[config.mk]
export PLATFORM = asap7
export DESIGN_NAME = cpu_seq_ctrl_flat
export DESIGN_NICKNAME = d
export VERILOG_FILES = /design/src/rtl/cpu_seq_ctrl_if.sv /design/src/rtl/cpu_seq_ctrl.sv /design/src/flat_wrapper.sv
export SDC_FILE = /design/constraint.sdc
export NUM_CORES = 1
export LEC_CHECK = 0
export ABC_AREA = 1
export BUFFER_PORTS_ARGS = -buffer_cell BUFx2_ASAP7_75t_R
export CAP_MARGIN = 10
export CORE_MARGIN = 1
export CORE_UTILIZATION = 25
export CORNER = BC
export CTS_CLUSTER_SIZE = 40
export DETAILED_ROUTE_END_ITERATION = 10
export GPL_TIMING_DRIVEN = 0
export PLACE_DENSITY = 0.54
export SLEW_MARGIN = 20
export SYNTH_ARGS = -nofsm -noshare
export SYNTH_HDL_FRONTEND = slang
export SYNTH_SLANG_ARGS = --single-unit
[constraint.sdc]
# times in ps, capacitances in fF
create_clock -name clk -period 155 [get_ports clk]
set_input_delay 23.25 -clock clk [delete_from_list [all_inputs] [get_ports clk]]
set_output_delay 23.25 -clock clk [all_outputs]
set_load 0.5 [all_outputs]
[src/rtl/cpu_seq_ctrl_if.sv]
// rtl/cpu_seq_ctrl_if.sv - sequencer bus: decode inputs and per-cycle strobes
// Optional CPU_SEQ_STEP_EN adds the single-step controls step/step_mode.
interface cpu_seq_ctrl_if #(parameter int OPC_W = 3);
  logic             ena;
  logic [OPC_W-1:0] opcode;
  logic             zero;
  logic             load_ir;
  logic             inc_pc;
  logic             load_pc;
  logic             load_acc;
  logic             rd;
  logic             wr;
  logic             datactl_ena;
  logic             halt;
`ifdef CPU_SEQ_STEP_EN
  logic             step;
  logic             step_mode;
`endif

  modport master (
    input  ena, opcode, zero,
`ifdef CPU_SEQ_STEP_EN
    input  step, step_mode,
`endif
    output load_ir, inc_pc, load_pc, load_acc, rd, wr, datactl_ena, halt
  );

  modport slave (
    output ena, opcode, zero,
`ifdef CPU_SEQ_STEP_EN
    output step, step_mode,
`endif
    input  load_ir, inc_pc, load_pc, load_acc, rd, wr, datactl_ena, halt
  );
endinterface

[src/rtl/cpu_seq_ctrl.sv]
// rtl/cpu_seq_ctrl.sv - 6-cycle fetch/decode/execute sequencer with sticky HALT
// Optional CPU_SEQ_STEP_EN turns encoding 7 into a single-step WAIT state.
module cpu_seq_ctrl #(
  parameter int OPC_W = 3,
  parameter int ST_W  = 3
) (
  input  logic          clk,
  input  logic          rst,
  cpu_seq_ctrl_if.master bus
);

  typedef enum logic [ST_W-1:0] {
    S_F0   = 3'd0,
    S_F1   = 3'd1,
    S_D    = 3'd2,
    S_E0   = 3'd3,
    S_E1   = 3'd4,
    S_E2   = 3'd5,
    S_HALT = 3'd6,
    S_X7   = 3'd7
  } state_e;

  localparam logic [OPC_W-1:0] OP_HLT = 3'b000;
  localparam logic [OPC_W-1:0] OP_SKZ = 3'b001;
  localparam logic [OPC_W-1:0] OP_ADD = 3'b010;
  localparam logic [OPC_W-1:0] OP_AND = 3'b011;
  localparam logic [OPC_W-1:0] OP_XOR = 3'b100;
  localparam logic [OPC_W-1:0] OP_LDA = 3'b101;
  localparam logic [OPC_W-1:0] OP_STO = 3'b110;
  localparam logic [OPC_W-1:0] OP_JMP = 3'b111;

  state_e           state_q, state_d;
  logic [OPC_W-1:0] op_q, op_d;
  logic             zero_q, zero_d;

  logic s_ir, s_inc, s_lpc, s_lacc, s_rd, s_wr, s_den, s_hlt;
  logic is_alu, is_sto, is_jmp, is_skz, gate;

  always_ff @(posedge clk) begin
    if (rst) begin
      state_q <= S_F0;
      op_q    <= '0;
      zero_q  <= 1'b0;
    end else begin
      state_q <= state_d;
      op_q    <= op_d;
      zero_q  <= zero_d;
    end
  end

  always_comb begin
    state_d = state_q;
    op_d    = op_q;
    zero_d  = zero_q;
    s_ir    = 1'b0;
    s_inc   = 1'b0;
    s_lpc   = 1'b0;
    s_lacc  = 1'b0;
    s_rd    = 1'b0;
    s_wr    = 1'b0;
    s_den   = 1'b0;
    s_hlt   = 1'b0;
    is_alu  = (op_q == OP_ADD) || (op_q == OP_AND) || (op_q == OP_XOR) || (op_q == OP_LDA);
    is_sto  = (op_q == OP_STO);
    is_jmp  = (op_q == OP_JMP);
    is_skz  = (op_q == OP_SKZ);

    case (state_q)
      S_F0: begin
        s_rd = 1'b1; s_ir = 1'b1; s_inc = 1'b1;
        state_d = S_F1;
      end
      S_F1: begin
        s_rd = 1'b1; s_ir = 1'b1; s_inc = 1'b1;
        state_d = S_D;
      end
      S_D: begin
        op_d    = bus.opcode;
        zero_d  = bus.zero;
        state_d = S_E0;
      end
      S_E0: begin
        if (op_q == OP_HLT) begin
          state_d = S_HALT;
        end else begin
          s_rd    = is_alu;
          s_den   = is_sto;
          s_lpc   = is_jmp;
          s_inc   = is_skz && zero_q;
          state_d = S_E1;
        end
      end
      S_E1: begin
        s_rd    = is_alu;
        s_lacc  = is_alu;
        s_den   = is_sto;
        s_wr    = is_sto;
        s_lpc   = is_jmp;
        s_inc   = is_skz && zero_q;
        state_d = S_E2;
      end
      S_E2: begin
        // Holding datactl_ena one cycle past wr keeps write data stable at the falling edge.
        s_den = is_sto;
`ifdef CPU_SEQ_STEP_EN
        state_d = bus.step_mode ? S_X7 : S_F0;
`else
        state_d = S_F0;
`endif
      end
      S_HALT: begin
        s_hlt   = 1'b1;
        state_d = S_HALT;
      end
      S_X7: begin
`ifdef CPU_SEQ_STEP_EN
        state_d = (!bus.step_mode || bus.step) ? S_F0 : S_X7;
`else
        state_d = S_F0;
`endif
      end
      default: state_d = S_F0;
    endcase

    if (!bus.ena) begin
      state_d = state_q;
      op_d    = op_q;
      zero_d  = zero_q;
    end
  end

  // Strobes are Moore decodes; only ena and rst may mask them.
  assign gate            = bus.ena && !rst;
  assign bus.load_ir     = gate && s_ir;
  assign bus.inc_pc      = gate && s_inc;
  assign bus.load_pc     = gate && s_lpc;
  assign bus.load_acc    = gate && s_lacc;
  assign bus.rd          = gate && s_rd;
  assign bus.wr          = gate && s_wr;
  assign bus.datactl_ena = gate && s_den;
  assign bus.halt        = gate && s_hlt;

endmodule
[src/flat_wrapper.sv]
// flat-port wrapper written by rule: the top's interface ports become plain ports
module cpu_seq_ctrl_flat 
#(
  parameter int OPC_W = 3,
  parameter int ST_W  = 3
)
  (clk, rst, bus_ena, bus_opcode, bus_zero, bus_load_ir, bus_inc_pc, bus_load_pc, bus_load_acc, bus_rd, bus_wr, bus_datactl_ena, bus_halt);
  cpu_seq_ctrl_if #(.OPC_W(OPC_W)) bus_i ();
  input  logic clk;
  input  logic rst;
  input wire logic [$bits(bus_i.ena)-1:0] bus_ena;
  input wire logic [$bits(bus_i.opcode)-1:0] bus_opcode;
  input wire logic [$bits(bus_i.zero)-1:0] bus_zero;
  output wire logic [$bits(bus_i.load_ir)-1:0] bus_load_ir;
  output wire logic [$bits(bus_i.inc_pc)-1:0] bus_inc_pc;
  output wire logic [$bits(bus_i.load_pc)-1:0] bus_load_pc;
  output wire logic [$bits(bus_i.load_acc)-1:0] bus_load_acc;
  output wire logic [$bits(bus_i.rd)-1:0] bus_rd;
  output wire logic [$bits(bus_i.wr)-1:0] bus_wr;
  output wire logic [$bits(bus_i.datactl_ena)-1:0] bus_datactl_ena;
  output wire logic [$bits(bus_i.halt)-1:0] bus_halt;
  assign bus_i.ena = bus_ena;
  assign bus_i.opcode = bus_opcode;
  assign bus_i.zero = bus_zero;
  assign bus_load_ir = bus_i.load_ir;
  assign bus_inc_pc = bus_i.inc_pc;
  assign bus_load_pc = bus_i.load_pc;
  assign bus_load_acc = bus_i.load_acc;
  assign bus_rd = bus_i.rd;
  assign bus_wr = bus_i.wr;
  assign bus_datactl_ena = bus_i.datactl_ena;
  assign bus_halt = bus_i.halt;
  cpu_seq_ctrl #(.OPC_W(OPC_W), .ST_W(ST_W)) u_core (.clk(clk), .rst(rst), .bus(bus_i));
endmodule
==> results.txt, run 1 <==
The run finished, with violations left. The checks that failed: negative setup slack. The logs give 0.457 for the final RePlAce weighted congestion and 15 for the number of top-level pins. The internal power of the cells totals 0.000136 W. The simple-gate share of the synthesized area works out to 0.390.

Starting density of the core: 0.265. The dominant delay contributor by cell family on the critical path was flip-flops. The worst reg2reg path endpoint was u_core.op_q[0].

In this run the number of cells on the critical path is 6. Once detailed placement completed, the half-perimeter wirelength came to 124 um. The maximum level of the CTS H-tree came out at 1.

The cell type of the slowest stage on the worst timing path was DFFHQNx2. The number of remaining DRC errors was 0. Clock tree synthesis inserted a total of 3 buffers. TritonCTS built the clock tree. After detailed routing, the average wire length per cell comes to 1.10 um. The vias after detailed routing is 657. The number of violations reported at the end of detailed-routing iteration 0 was 1. The worst path in the final design needs a cycle of 174 ps, including I/O delays and setup. The tools report the Yosys warning count as 1. The tools report the summed negative setup slack over all endpoints as -109 ps. Setup violations remaining at the end of the flow were counted as 8. For the net count of the finished layout, the log shows 112. The period utilization was 1.13. Yosys attributes the largest share of cell area to DFFHQNx1, AOI21x1, OAI21x1.

The final max-slew violation count was 0; the clock power share was 0.308. In this run the register-to-register setup slack is 12 ps. The standby leakage power was 9.34 nW; the cell count after synthesis was 75.

The post-CTS clock slew at the launch and capture registers of the worst setup and hold paths was 12 ps; the maximum root-to-sink buffer count was 2. The achievable frequency was 5.73 GHz; the delay contributed by the slowest stage of the critical path was 49 ps. The run gives 2320 uV as the peak supply drop. Of all nets on the critical path, the largest fanout is 3. Among all flip-flop cells after synthesis, the most frequent one is DFFHQNx1. The tools report the final design utilization as 0.387. Setup repair after global routing could not meet its margin everywhere. The critical path goes through BUFx6f, AND2x4, INVx3, OA21x2, NOR2x1, BUFx3. The first global-routing pass estimated 277 um of wire.

The startpoint of the most critical setup path is u_core.state_q[2]. The count of buffers added on input and output ports is 12. The worst setup path is captured at an output pin. Clock latency on the worst-skew pair, taken at its later pin, is 28 ps. Final worst setup slack: -19.4 ps. The area share of the largest cell type after synthesis came out at 0.228. The run gives 0.379 as the relative contribution of sequential cells to total power. The library cell occupying the most area in the post-synthesis netlist was DFFHQNx1. Summed over all layers, the global routing overflow is 0. The tools report the floorplan die area as 63.7 um2.

Across the routed clock network, the largest skew measured is 1.74 ps. The post-synthesis instance area is 8.94 um2, and the data arrival at the endpoint of the critical path is 151 ps. From left edge to right edge, the die measures 7.98 um. For the number of filler instances in the final layout, the log shows 172.

Count of final hold-check violations: 0. The ratio of cells with drive above 1 in the final layout works out to 0.519. The total power consumption of the routed design was 0.000200 W; the average instance area after synthesis was 0.119 um2.

The maximum number of pins on one net before global-route repair came out at 9. The kind of critical path is register to output pin. The fraction of synthesized cell area in xor and xnor cells came out at 0. The worst setup path is launched from a register. The tightest hold path in the finished design has a slack of 1.73 ps.

In this run, distinct cell masters in the synthesized netlist total 21. Following the worst setup path forward leads to its endpoint at bus_inc_pc. Synthesized net count: 82. After synthesis, the most frequently instantiated cells are NAND2x1, INVx1, AOI21x1, DFFHQNx1, OAI21x1. The logs give 132 ps for the required time reported for the critical path endpoint and 0.883 for the relative slew slack.

After detailed routing, the number of vias per cell comes to 4.50. For this block, the routed nets add up to 161 um of wire. The net switching share of the total power works out to 0.318.

The floorplan has 21 rows. Adder-cell share of the synthesized area: 0. The path class of the tightest hold or removal check is input pin to register. The complex-gate fraction of the synthesized area is 0.233. 0 antenna diodes ended up in the layout. The measured slew at the worst slew-check pin was 37.4 ps.

Critical hold path startpoint: rst. The sequential element share of the synthesized area was 0.228. The combinational family with the most area after synthesis was simple AND/OR/NAND/NOR gates. Summed over all nets, the switching power comes to 0.0000636 W. For the first-pass iteration count of the detailed router, the log shows 2. The share of synthesized flip-flops with an asynchronous set or reset was 0.

Counting every sink on the clock net gives 7. The die is 7.98 um tall. For the area of the core region, the log shows 33.7 um2. Max-cap violations in this run came to 0.

Most frequently used cell type in the post-synthesis netlist: NAND2x1. The combined global-route utilization of all metal layers was 0.0368. The tools report the cell chosen for the clock root as BUFx2. For the number of global-route vias before repair, the log shows 683. The critical path contains buffers and inverters numbering 3 combined. The detail route stage leaves a number of antenna-violating nets equal to 0.

The critical register-to-register path startpoint is u_core.state_q[0]. Number of synthesized register bits: 7. The power per cell area was 15300 nW/um2; the growth of design area from synthesis to finish was 45.8%. The combinational share of power is 0.312. The logic depth of the worst register-to-register path was 7.
[stage by stage]
step	worst slack [ps]	instances	instance area, um2
2_1_floorplan	12.3	75	8.94
3_3_place_gp	-5.21	129	11.0
3_5_place_dp	-4.86	129	11.0
4_1_cts	-20.4	144	12.8
5_1_grt	-23.4	146	13.0
6_report	-19.4	146	13.0
[how the worst min path moves through the flow]
stage / to / cells past startpoint
6_report: u_core.op_q[0] / 2
5_1_grt: u_core.op_q[0] / 2
4_1_cts: u_core.zero_q / 2
3_5_place_dp: u_core.zero_q / 2
3_3_place_gp: u_core.zero_q / 2
2_1_floorplan: u_core.op_q[0] / 2
[layer usage]
| layer | routed length, um | vias up | GRT usage | share of wire |
|---|---|---|---|---|
| M7 | 0 | - | 0 | 0 |
| M3 | 77 | 24 | 0.0689 | 0.48 |
| M6 | 0 | 0 | 0 | 0 |
| M4 | 13 | 8 | 0.0123 | 0.081 |
| M2 | 60 | 332 | 0.0740 | 0.37 |
| M5 | 9 | 0 | 0.0273 | 0.056 |
| M1 | - | 293 | - | - |
[worst reg2reg max path, delay by kind of cell, from the launching register on]
kind	cells	stage delay [ps]
buffers and inverters	4	58
DFF	1	51
and+or+nand+nor	1	7
AOI/OAI and AO/OA	2	19
[cell type report]
class / instances / area [um2] / share of cell area
multi-input combinational: 51 / 5.74 / 0.441
timing repair buffer: 25 / 2.30 / 0.177
sequential: 7 / 2.08 / 0.160
tap: 42 / 1.22 / 0.0940
inverter: 15 / 0.977 / 0.0749
buffer: 2 / 0.408 / 0.0313
clock buffer: 4 / 0.292 / 0.0224
[power groups by stage]
stage | Clock [W] | Sequential [W] | Combinational (W)
CTS | 0.0000615 | 0.0000758 | 0.0000600
finish | 0.0000616 | 0.0000758 | 0.0000624
global route | 0.0000647 | 0.0000760 | 0.0000648
detailed placement | 0 | 0.0000787 | 0.0000469
global placement | 0 | 0.0000787 | 0.0000468
floorplan | 0 | 0.0000783 | 0.0000391
[registers in the layout, indices dropped and copies added (netlist names)]
name and flops:
u_core.zero_q 1, u_core.op_q 3, u_core.state_q 3
[cell families after synthesis]
group / after synthesis
AO/OA/AOI/OAI: 19
buffers and inverters: 17
flip-flops: 7
AND/OR/NAND/NOR: 32
[layout by cell type (no fill, tap or decap), drive strengths merged]
master / n
AND2: 5
AND3: 2
AO21: 4
AOI21: 7
BUF: 31
DFFHQN: 7
INV: 15
NAND2: 10
NAND3: 4
NOR2: 8
NOR3: 2
OA21: 1
OAI21: 7
OR3: 1
[repair_timing]
item / 4_1_cts / 5_1_grt
hold endpoints to repair: 0 / 0
pin swaps: 4 / 4
hold buffers: 0 / 0
cloned: 0 / 0
setup buffers: 11 / 2
setup endpoints to repair: 8 / 8
resized for setup: 17 / 3
Power figures use the tool's default switching activity.
==> inputs of run 2 (changes only) <==
- RECOVER_POWER: default -> 50
==> run 2 against run 1 <==
The run still ends with negative setup slack unresolved. Combinational power about the same. Register-to-register slack barely moved. Sequential share of layout area about the same. Setup slack is essentially flat. First-iteration DRC count rose to 9.0 times the previous value. Cell count stayed put. Design area decreased by 0.11%. Power about the same. Sequential power about the same. Non-clock buffer count stayed put. Core utilization hardly changed. Critical path type unchanged. Critical endpoint unchanged. Largest cell class unchanged.
==> results.txt, run 2 (synthesis results as in run 1) <==
The flow ran to the end, but the final reports show violations. The final reports fail on negative setup slack. The number of inserted diodes was 0 (unchanged); the design area was 13.0 um2 (-0.11%). The tools report the endpoint type of the worst setup path as an output pin. The number of global-route vias before repair came out at 683 (unchanged). The run gives 7 (unchanged) as the number of sinks handled by clock tree synthesis. By startpoint and endpoint, the worst setup path is classified as register to output pin.

The net switching share of the total power was 0.318 (about the same). The largest registers in the layout are u_core.op_q x3, u_core.state_q x3, u_core.zero_q x1. The power dissipated by switching net loads is 0.0000635 W (about the same), and the number of remaining DRC errors is 0 (unchanged).

The starting density of the core is 0.265 (unchanged). The run gives 0.0368 (unchanged) as the combined global-route utilization of all metal layers. The area of the core region was 33.7 um2 (unchanged). The largest driver fanout on the critical path came out at 3 (unchanged). The min-delay analysis places its worst path in the category input pin to register. For the required time reported for the critical path endpoint, the log shows 132 ps (about the same).

The achievable frequency was 5.73 GHz (about the same). The power per cell area works out to 15300 nW/um2 (about the same). For the vias after detailed routing, the log shows 661 (+0.61%). Ratio of cells with drive above 1 in the final layout: 0.519 (unchanged). The maximum root-to-sink buffer count is 2 (unchanged). The combinational share of power came out at 0.312 (about the same). The net count of the finished layout came out at 112 (unchanged). The relative slew slack was 0.883 (unchanged); the count of final hold-check violations was 0 (unchanged). The tools report the peak supply drop as 2320 uV (about the same). The clock period minus final worst setup slack was 174 ps (-0.0123 ps).

The remaining antenna violation count was 0 (unchanged). The growth of design area from synthesis to finish was 45.7%; the number of buffer and inverter stages on the critical path was 3 (unchanged). Width of the chip: 7.98 um (unchanged). The run gives 151 ps (about the same) as the data arrival at the endpoint of the critical path. For the standby leakage power, the log shows 9.31 nW (-0.36%). For the post-placement cell area, the log shows 11.0 um2 (unchanged).

The worst hold margin was 1.73 ps (unchanged); the cell-internal power was 0.000136 W (about the same). Floorplan die area: 63.7 um2 (unchanged). The signal on the critical path passes through BUFx6f, AND2x4, INVx3, OA21x2, NOR2x1, BUFx3. For the final max-slew violation count, the log shows 0 (unchanged). The period utilization was 1.13 (about the same). The run gives 124 um (unchanged) as the final HPWL from detailed placement.

The count of input and output buffers was 12 (unchanged). First-pass iteration count of the detailed router: 2 (unchanged). The cell sitting at the root of the clock tree is a BUFx2.

The leftover overflow at the end of global routing was 0 (unchanged). For the number of top-level pins, the log shows 15 (unchanged). In the layout the commonest cells are BUFx3, BUFx2, NAND2x1. The measured slew at the worst slew-check pin was 37.4 ps (unchanged). TritonCTS built the clock tree.

The post-CTS clock slew at the launch and capture registers of the worst setup and hold paths was 12 ps (about the same); the relative contribution of sequential cells to total power was 0.380 (about the same). The setup violation total in the final timing report was 8 (unchanged). Number of violations reported at the end of detailed-routing iteration 0: 9 (+8).

The cell family contributing the most delay on the critical path is flip-flops. The vertical die dimension works out to 7.98 um (unchanged). The tools report the final worst setup slack as -19.4 ps (+0.0123 ps). The average detailed-routed wire length per instance is 1.10 um (unchanged), and the clock latency of the later-clocked register in the worst-skew pair is 28 ps (about the same). The delay contributed by the slowest stage of the critical path was 49 ps (about the same); the maximum level of the CTS H-tree was 1 (unchanged). The most common cell after layout, fill and taps aside was BUFx3. For the maximum clock skew at final layout, the log shows 1.74 ps (-0.00754 ps). Clock power share: 0.308 (about the same). The final RePlAce weighted congestion came out at 0.457 (unchanged). The slowest stage of the critical path is the DFFHQNx2 cell.

The number of clock buffers inserted by TritonCTS is 3 (unchanged), and the detail-routed via count per cell is 4.53 (+0.61%). The run gives -4.86 ps (unchanged) as the pre-CTS setup slack. The tools report the row count as 21 (unchanged). The run gives 277 um (unchanged) as the wire length of the first global-routing pass. The run gives -109 ps (+0.0840 ps) as the summed negative setup slack over all endpoints.

Category of the worst setup path launch point: a register. The final design utilization is 0.387 (-0.000433), and the maximum number of pins on one net before global-route repair is 9 (unchanged). For the count of maximum capacitance violations, the log shows 0 (unchanged). For the total wirelength of the detailed-routed design, the log shows 161 um (unchanged). Setup repair after global routing could not meet its margin everywhere.
## run 2: changes by cell type in the layout (fill, tap and decap cells not counted)
cell   before  now
BUFx2       8    9
BUFx3      18   17
## run 2: final timing paths
kind,from,end,slack (ps),depth (start not counted)
max,u_core.state_q[2],bus_inc_pc,-19,6
min,rst,u_core.op_q[0],2,2
max reg2reg,u_core.state_q[0],u_core.op_q[0],12,7
min reg2reg,u_core.zero_q,u_core.zero_q,45,3
## run 2: final cells by class
class	instances	area (um2)
Fill cell	172	20.7
Multi-Input combinational cell	51	5.74
Timing Repair Buffer	25	2.29
Sequential cell	7	2.08
Tap cell	42	1.22
Inverter	15	0.977
Buffer	2	0.408
Clock buffer	4	0.292
## run 2: per-layer routing
metal,global-route usage,vias up,wire (um)
M6,0,0,0
M2,0.0740,336,60
M5,0.0273,0,9
M1,-,293,-
M3,0.0689,24,78
M4,0.0123,8,13
M7,0,-,0
## run 2: stage by stage
stage | total power (W) | instances
floorplan | 0.000117 | 75
global route | 0.000205 | 146
global placement | 0.000125 | 129
CTS | 0.000197 | 144
detailed placement | 0.000126 | 129
finish | 0.000200 | 146
## run 2: what timing repair did
action,CTS,global route
setup endpoints to repair,8,8
hold buffers,0,0
setup buffers,11,2
pin swaps,4,4
resized for setup,17,3
## run 2: power groups by stage
stage	sequential, W	combinational (W)	clock [W]
CTS	0.0000758	0.0000600	0.0000615
finish	0.0000758	0.0000623	0.0000616
floorplan	0.0000783	0.0000391	0
global route	0.0000760	0.0000647	0.0000647
detailed placement	0.0000787	0.0000469	0
global placement	0.0000787	0.0000468	0
==> inputs of run 3 (changes only) <==
- ABC_AREA: 1 -> default
- CORE_AREA: default -> 1 1 5.1 5.3
- CORE_MARGIN: 1 -> default
- CORE_UTILIZATION: 25 -> default
- DIE_AREA: default -> 0 0 6.1 6.3
- PLACE_DENSITY: 0.54 -> 0.76
==> run 3 against run 2 <==
The run still ends with negative setup slack unresolved. Maximum frequency fell by 5.4%. Area after synthesis decreased by 23%. Critical endpoint is now bus_load_pc. Non-clock buffer count down 3. First-iteration DRC count shrank 56%. Clock power rose by 61%. Via count is 6.5% lower. Sequential cell count stayed put. Setup slack got worse by 9.9 ps. Core utilization rose by 24 points. Worst hold slack better by 12 ps. Critical path type unchanged.
==> results.txt, run 3 <==
The sequential element share of the synthesized area is 0.298 (+0.0695), and the remaining antenna violation count is 0 (unchanged). Simple-gate share of the synthesized area: 0.364 (-0.0261). The share of synthesized flip-flops with an asynchronous set or reset came out at 0 (unchanged).

Floorplan die area: 38.4 um2 (-40%). The worst hold path begins at bus_opcode[0]. The pre-CTS setup slack is -10.3 ps (-5.40 ps), and the final RePlAce weighted congestion is 0.457 (+0.11%).

The number of buffers inserted for hold repair after clock tree synthesis is 0 (unchanged), and the period utilization is 1.19 (+0.0638). The complex-gate fraction of the synthesized area works out to 0.213 (-0.0205). The peak supply drop came out at 5860 uV (+150%). The adder-cell share of the synthesized area came out at 0 (unchanged). The final HPWL from detailed placement is 95.1 um (-23%).

The post-placement cell area was 8.68 um2 (-21%). The cell depth of the worst hold path is 2 (unchanged), and the register-to-register setup slack is -8 ps (-19 ps). The worst setup path is captured at an output pin.

Total wirelength of the detailed-routed design: 142 um (-12%). The first-pass iteration count of the detailed router is 2 (unchanged), and the leftover overflow at the end of global routing is 0 (unchanged). The area share of the largest cell type after synthesis came out at 0.298 (+0.0695). The final max-slew violation count is 0 (unchanged).

The relative slew slack came out at 0.877 (-0.00647). Area of the core region: 16.4 um2 (-51%). The logic depth of the worst register-to-register path is 7 (unchanged). The post-CTS clock slew at the launch and capture registers of the worst setup and hold paths came out at 13 ps (about the same). The worst setup path is launched from a register. The critical register-to-register path startpoint is u_core.state_q[2].

For this run, the leading register cell type out of synthesis is DFFHQNx1. For the design area, the log shows 10.3 um2 (-21%). Setup repair after global routing could not meet its margin everywhere. The worst hold margin is 14.1 ps (+12.4 ps). The worst register-to-register path ends at u_core.zero_q. The total power consumption of the routed design was 0.000217 W (+8.5%). For the number of remaining DRC errors, the log shows 0 (unchanged). For the combined global-route utilization of all metal layers, the log shows 0.0514 (+0.0146). The run gives 0 (unchanged) as the count of final hold-check violations. The destination of the worst hold path is u_core.op_q[0]. The M2 routing resource usage after global routing was 0.101 (+0.0267). The required time reported for the critical path endpoint was 132 ps (about the same); the net count of the finished layout was 92 (-18%). The ratio of cells with drive above 1 in the final layout works out to 0.690 (+0.171). The run gives 65 (-21%) as the synthesized net count. Detail-routed via count per cell: 5.42 (+20%).

The number of inserted diodes was 0 (unchanged); the clock latency of the later-clocked register in the worst-skew pair was 28 ps (about the same). The worst setup path is of the register to output pin kind. TritonCTS built the clock tree. The total M4 wirelength after detailed routing was 11 um (-15%); the Yosys warning count was 1 (unchanged). The run finished, with violations left.

The commonest cells after synthesis are DFFHQNx1, AND3x1, OA21x2. For the routing usage on M3, the log shows 0.0976 (+0.0287). The count of input and output buffers works out to 13 (+1). After synthesis, the largest family of logic cells by area is simple AND/OR/NAND/NOR gates. After synthesis, the cell types taking the most area are DFFHQNx1, OA21x2, OA211x2. The number of synthesized register bits works out to 7 (unchanged). The clock period minus final worst setup slack was 184 ps (+9.90 ps). The standby leakage power was 7.88 nW (-15%). Relative to the synthesized area, the layout overhead comes to 50.4%.

The fraction of synthesized cell area in xor and xnor cells is 0.0234 (+0.0234). The logs give 15 (unchanged) for the number of top-level pins and 0.0103 (-0.00197) for the M4 layer usage reported by global route. The post-synthesis instance area is 6.85 um2 (-23%). The cell count after synthesis was 58 (-23%); the maximum number of pins on one net before global-route repair was 10 (+1).

Most frequently used cell type in the post-synthesis netlist: DFFHQNx1. The count of maximum capacitance violations is 0 (unchanged), and the data arrival at the endpoint of the critical path is 161 ps (+10 ps). The vias after detailed routing came out at 618 (-6.5%). The min-delay analysis places its worst path in the category input pin to register. The wire length of the first global-routing pass came out at 244 um (-12%). The average instance area after synthesis was 0.118 um2 (-0.85%). The power per cell area is 21000 nW/um2 (+37%). The largest driver fanout on the critical path is 3 (unchanged), and the achievable frequency is 5.43 GHz (-5.4%). The number of filler instances in the final layout is 102 (-41%), and the measured slew at the worst slew-check pin is 39.5 ps (+2.07 ps).

Number of clock buffers inserted by TritonCTS: 3 (unchanged). The setup violation total in the final timing report was 12 (+4). The maximum level of the CTS H-tree came out at 1 (unchanged). The library cells used most frequently in the layout, excluding fill and tap cells, are BUFx2, BUFx3, AND3x1, OA21x2. Maximum clock skew at final layout: 1.53 ps (-0.208 ps). For the number of violations reported at the end of detailed-routing iteration 0, the log shows 4 (-5). The cell chosen for the clock root was BUFx2.

The number of different library cells in the post-synthesis netlist was 18 (-14%). The final worst setup slack was -29.3 ps (-9.90 ps). The checks that failed: negative setup slack. Vertical die dimension: 6.30 um (-21%).

Average detailed-routed wire length per instance: 1.25 um (+13%). DFFHQNx1 takes more of the synthesized area than any other cell. The width of the chip was 6.10 um (-24%); the total M3 wirelength after detailed routing was 69 um (-12%).

The logs give 15 (-29%) for the row count and 617 (-9.7%) for the number of global-route vias before repair. The tools report the maximum root-to-sink buffer count as 2 (unchanged). The largest registers in the layout are u_core.op_q x3, u_core.state_q x3, u_core.zero_q x1. The global-route layer with the greatest usage was M2. The starting density of the core is 0.418 (+0.152), and the number of sinks handled by clock tree synthesis is 7 (unchanged). Detailed-routing wirelength on M2: 50 um (-17%).
## run 3: changes by cell type after synthesis, sizes merged, moves of 5 or more
cell | previous run | this run
AOI21 | 7 | 0
OAI21 | 7 | 0
AND4 | 0 | 6
NOR2 | 8 | 2
OA211 | 0 | 5
INV | 15 | 7
OA21 | 1 | 6
NAND2 | 10 | 5
## run 3: cell families (layout without fill, tap and decap cells)
kind of cell    count (synthesis)  count (layout)
xor+xnor                        1               1
compound gates                 14              14
flops                           7               7
buf+inv                         9              35
simple gates                   27              27
## run 3: worst max-delay path by stage
stage,endpoint,slack [ps],start
CTS,bus_load_pc,-28,u_core.state_q[2]
global route,bus_load_pc,-33,u_core.state_q[2]
floorplan,u_core.op_q[1],7,u_core.state_q[2]
global placement,bus_load_pc,-9,u_core.state_q[1]
detailed placement,bus_load_pc,-10,u_core.state_q[1]
finish,bus_load_pc,-29,u_core.state_q[2]
## run 3: worst max-delay path, stage by stage, from the launching register on
cell	delay [ps]
DFFHQNx2	50
BUFx6f	16
AND3x1	20
OR2x2	15
AND4x1	19
BUFx3	12
## run 3: routing by layer
layer | vias up | part of all wire
M7 | - | 0
M6 | 0 | 0
M5 | 0 | 0.077
M4 | 12 | 0.077
M3 | 27 | 0.49
M2 | 323 | 0.35
M1 | 256 | -
## run 3: area by class of cell
cell class | instances | area, um2 | share of cell area
Sequential cell | 7 | 2.11 | 0.205
Clock buffer | 4 | 0.452 | 0.0438
Tap cell | 30 | 0.875 | 0.0849
Inverter | 7 | 0.423 | 0.0410
Timing Repair Buffer | 22 | 1.98 | 0.192
Multi-Input combinational cell | 42 | 4.17 | 0.405
Buffer | 2 | 0.292 | 0.0283
## run 3: repair_timing
action,4_1_cts,5_1_grt
pin swaps,7,4
setup buffers,8,1
resized for setup,13,3
endpoints found under the setup margin,8,12
## run 3: through the flow
step	instances	TNS [ps]	utilization
after floorplan	58	0	-
after global placement	101	-17.6	0.529
after detailed placement	101	-18.6	0.529
after CTS	113	-158	0.618
after global routing	114	-228	0.628
final	114	-192	0.628
## run 3: power breakdown
group	switching (W)	internal [W]
Combinational	0.0000164	0.0000236
Clock	0.0000303	0.0000690
Sequential	0.00000450	0.0000729
Total	0.0000512	0.000165
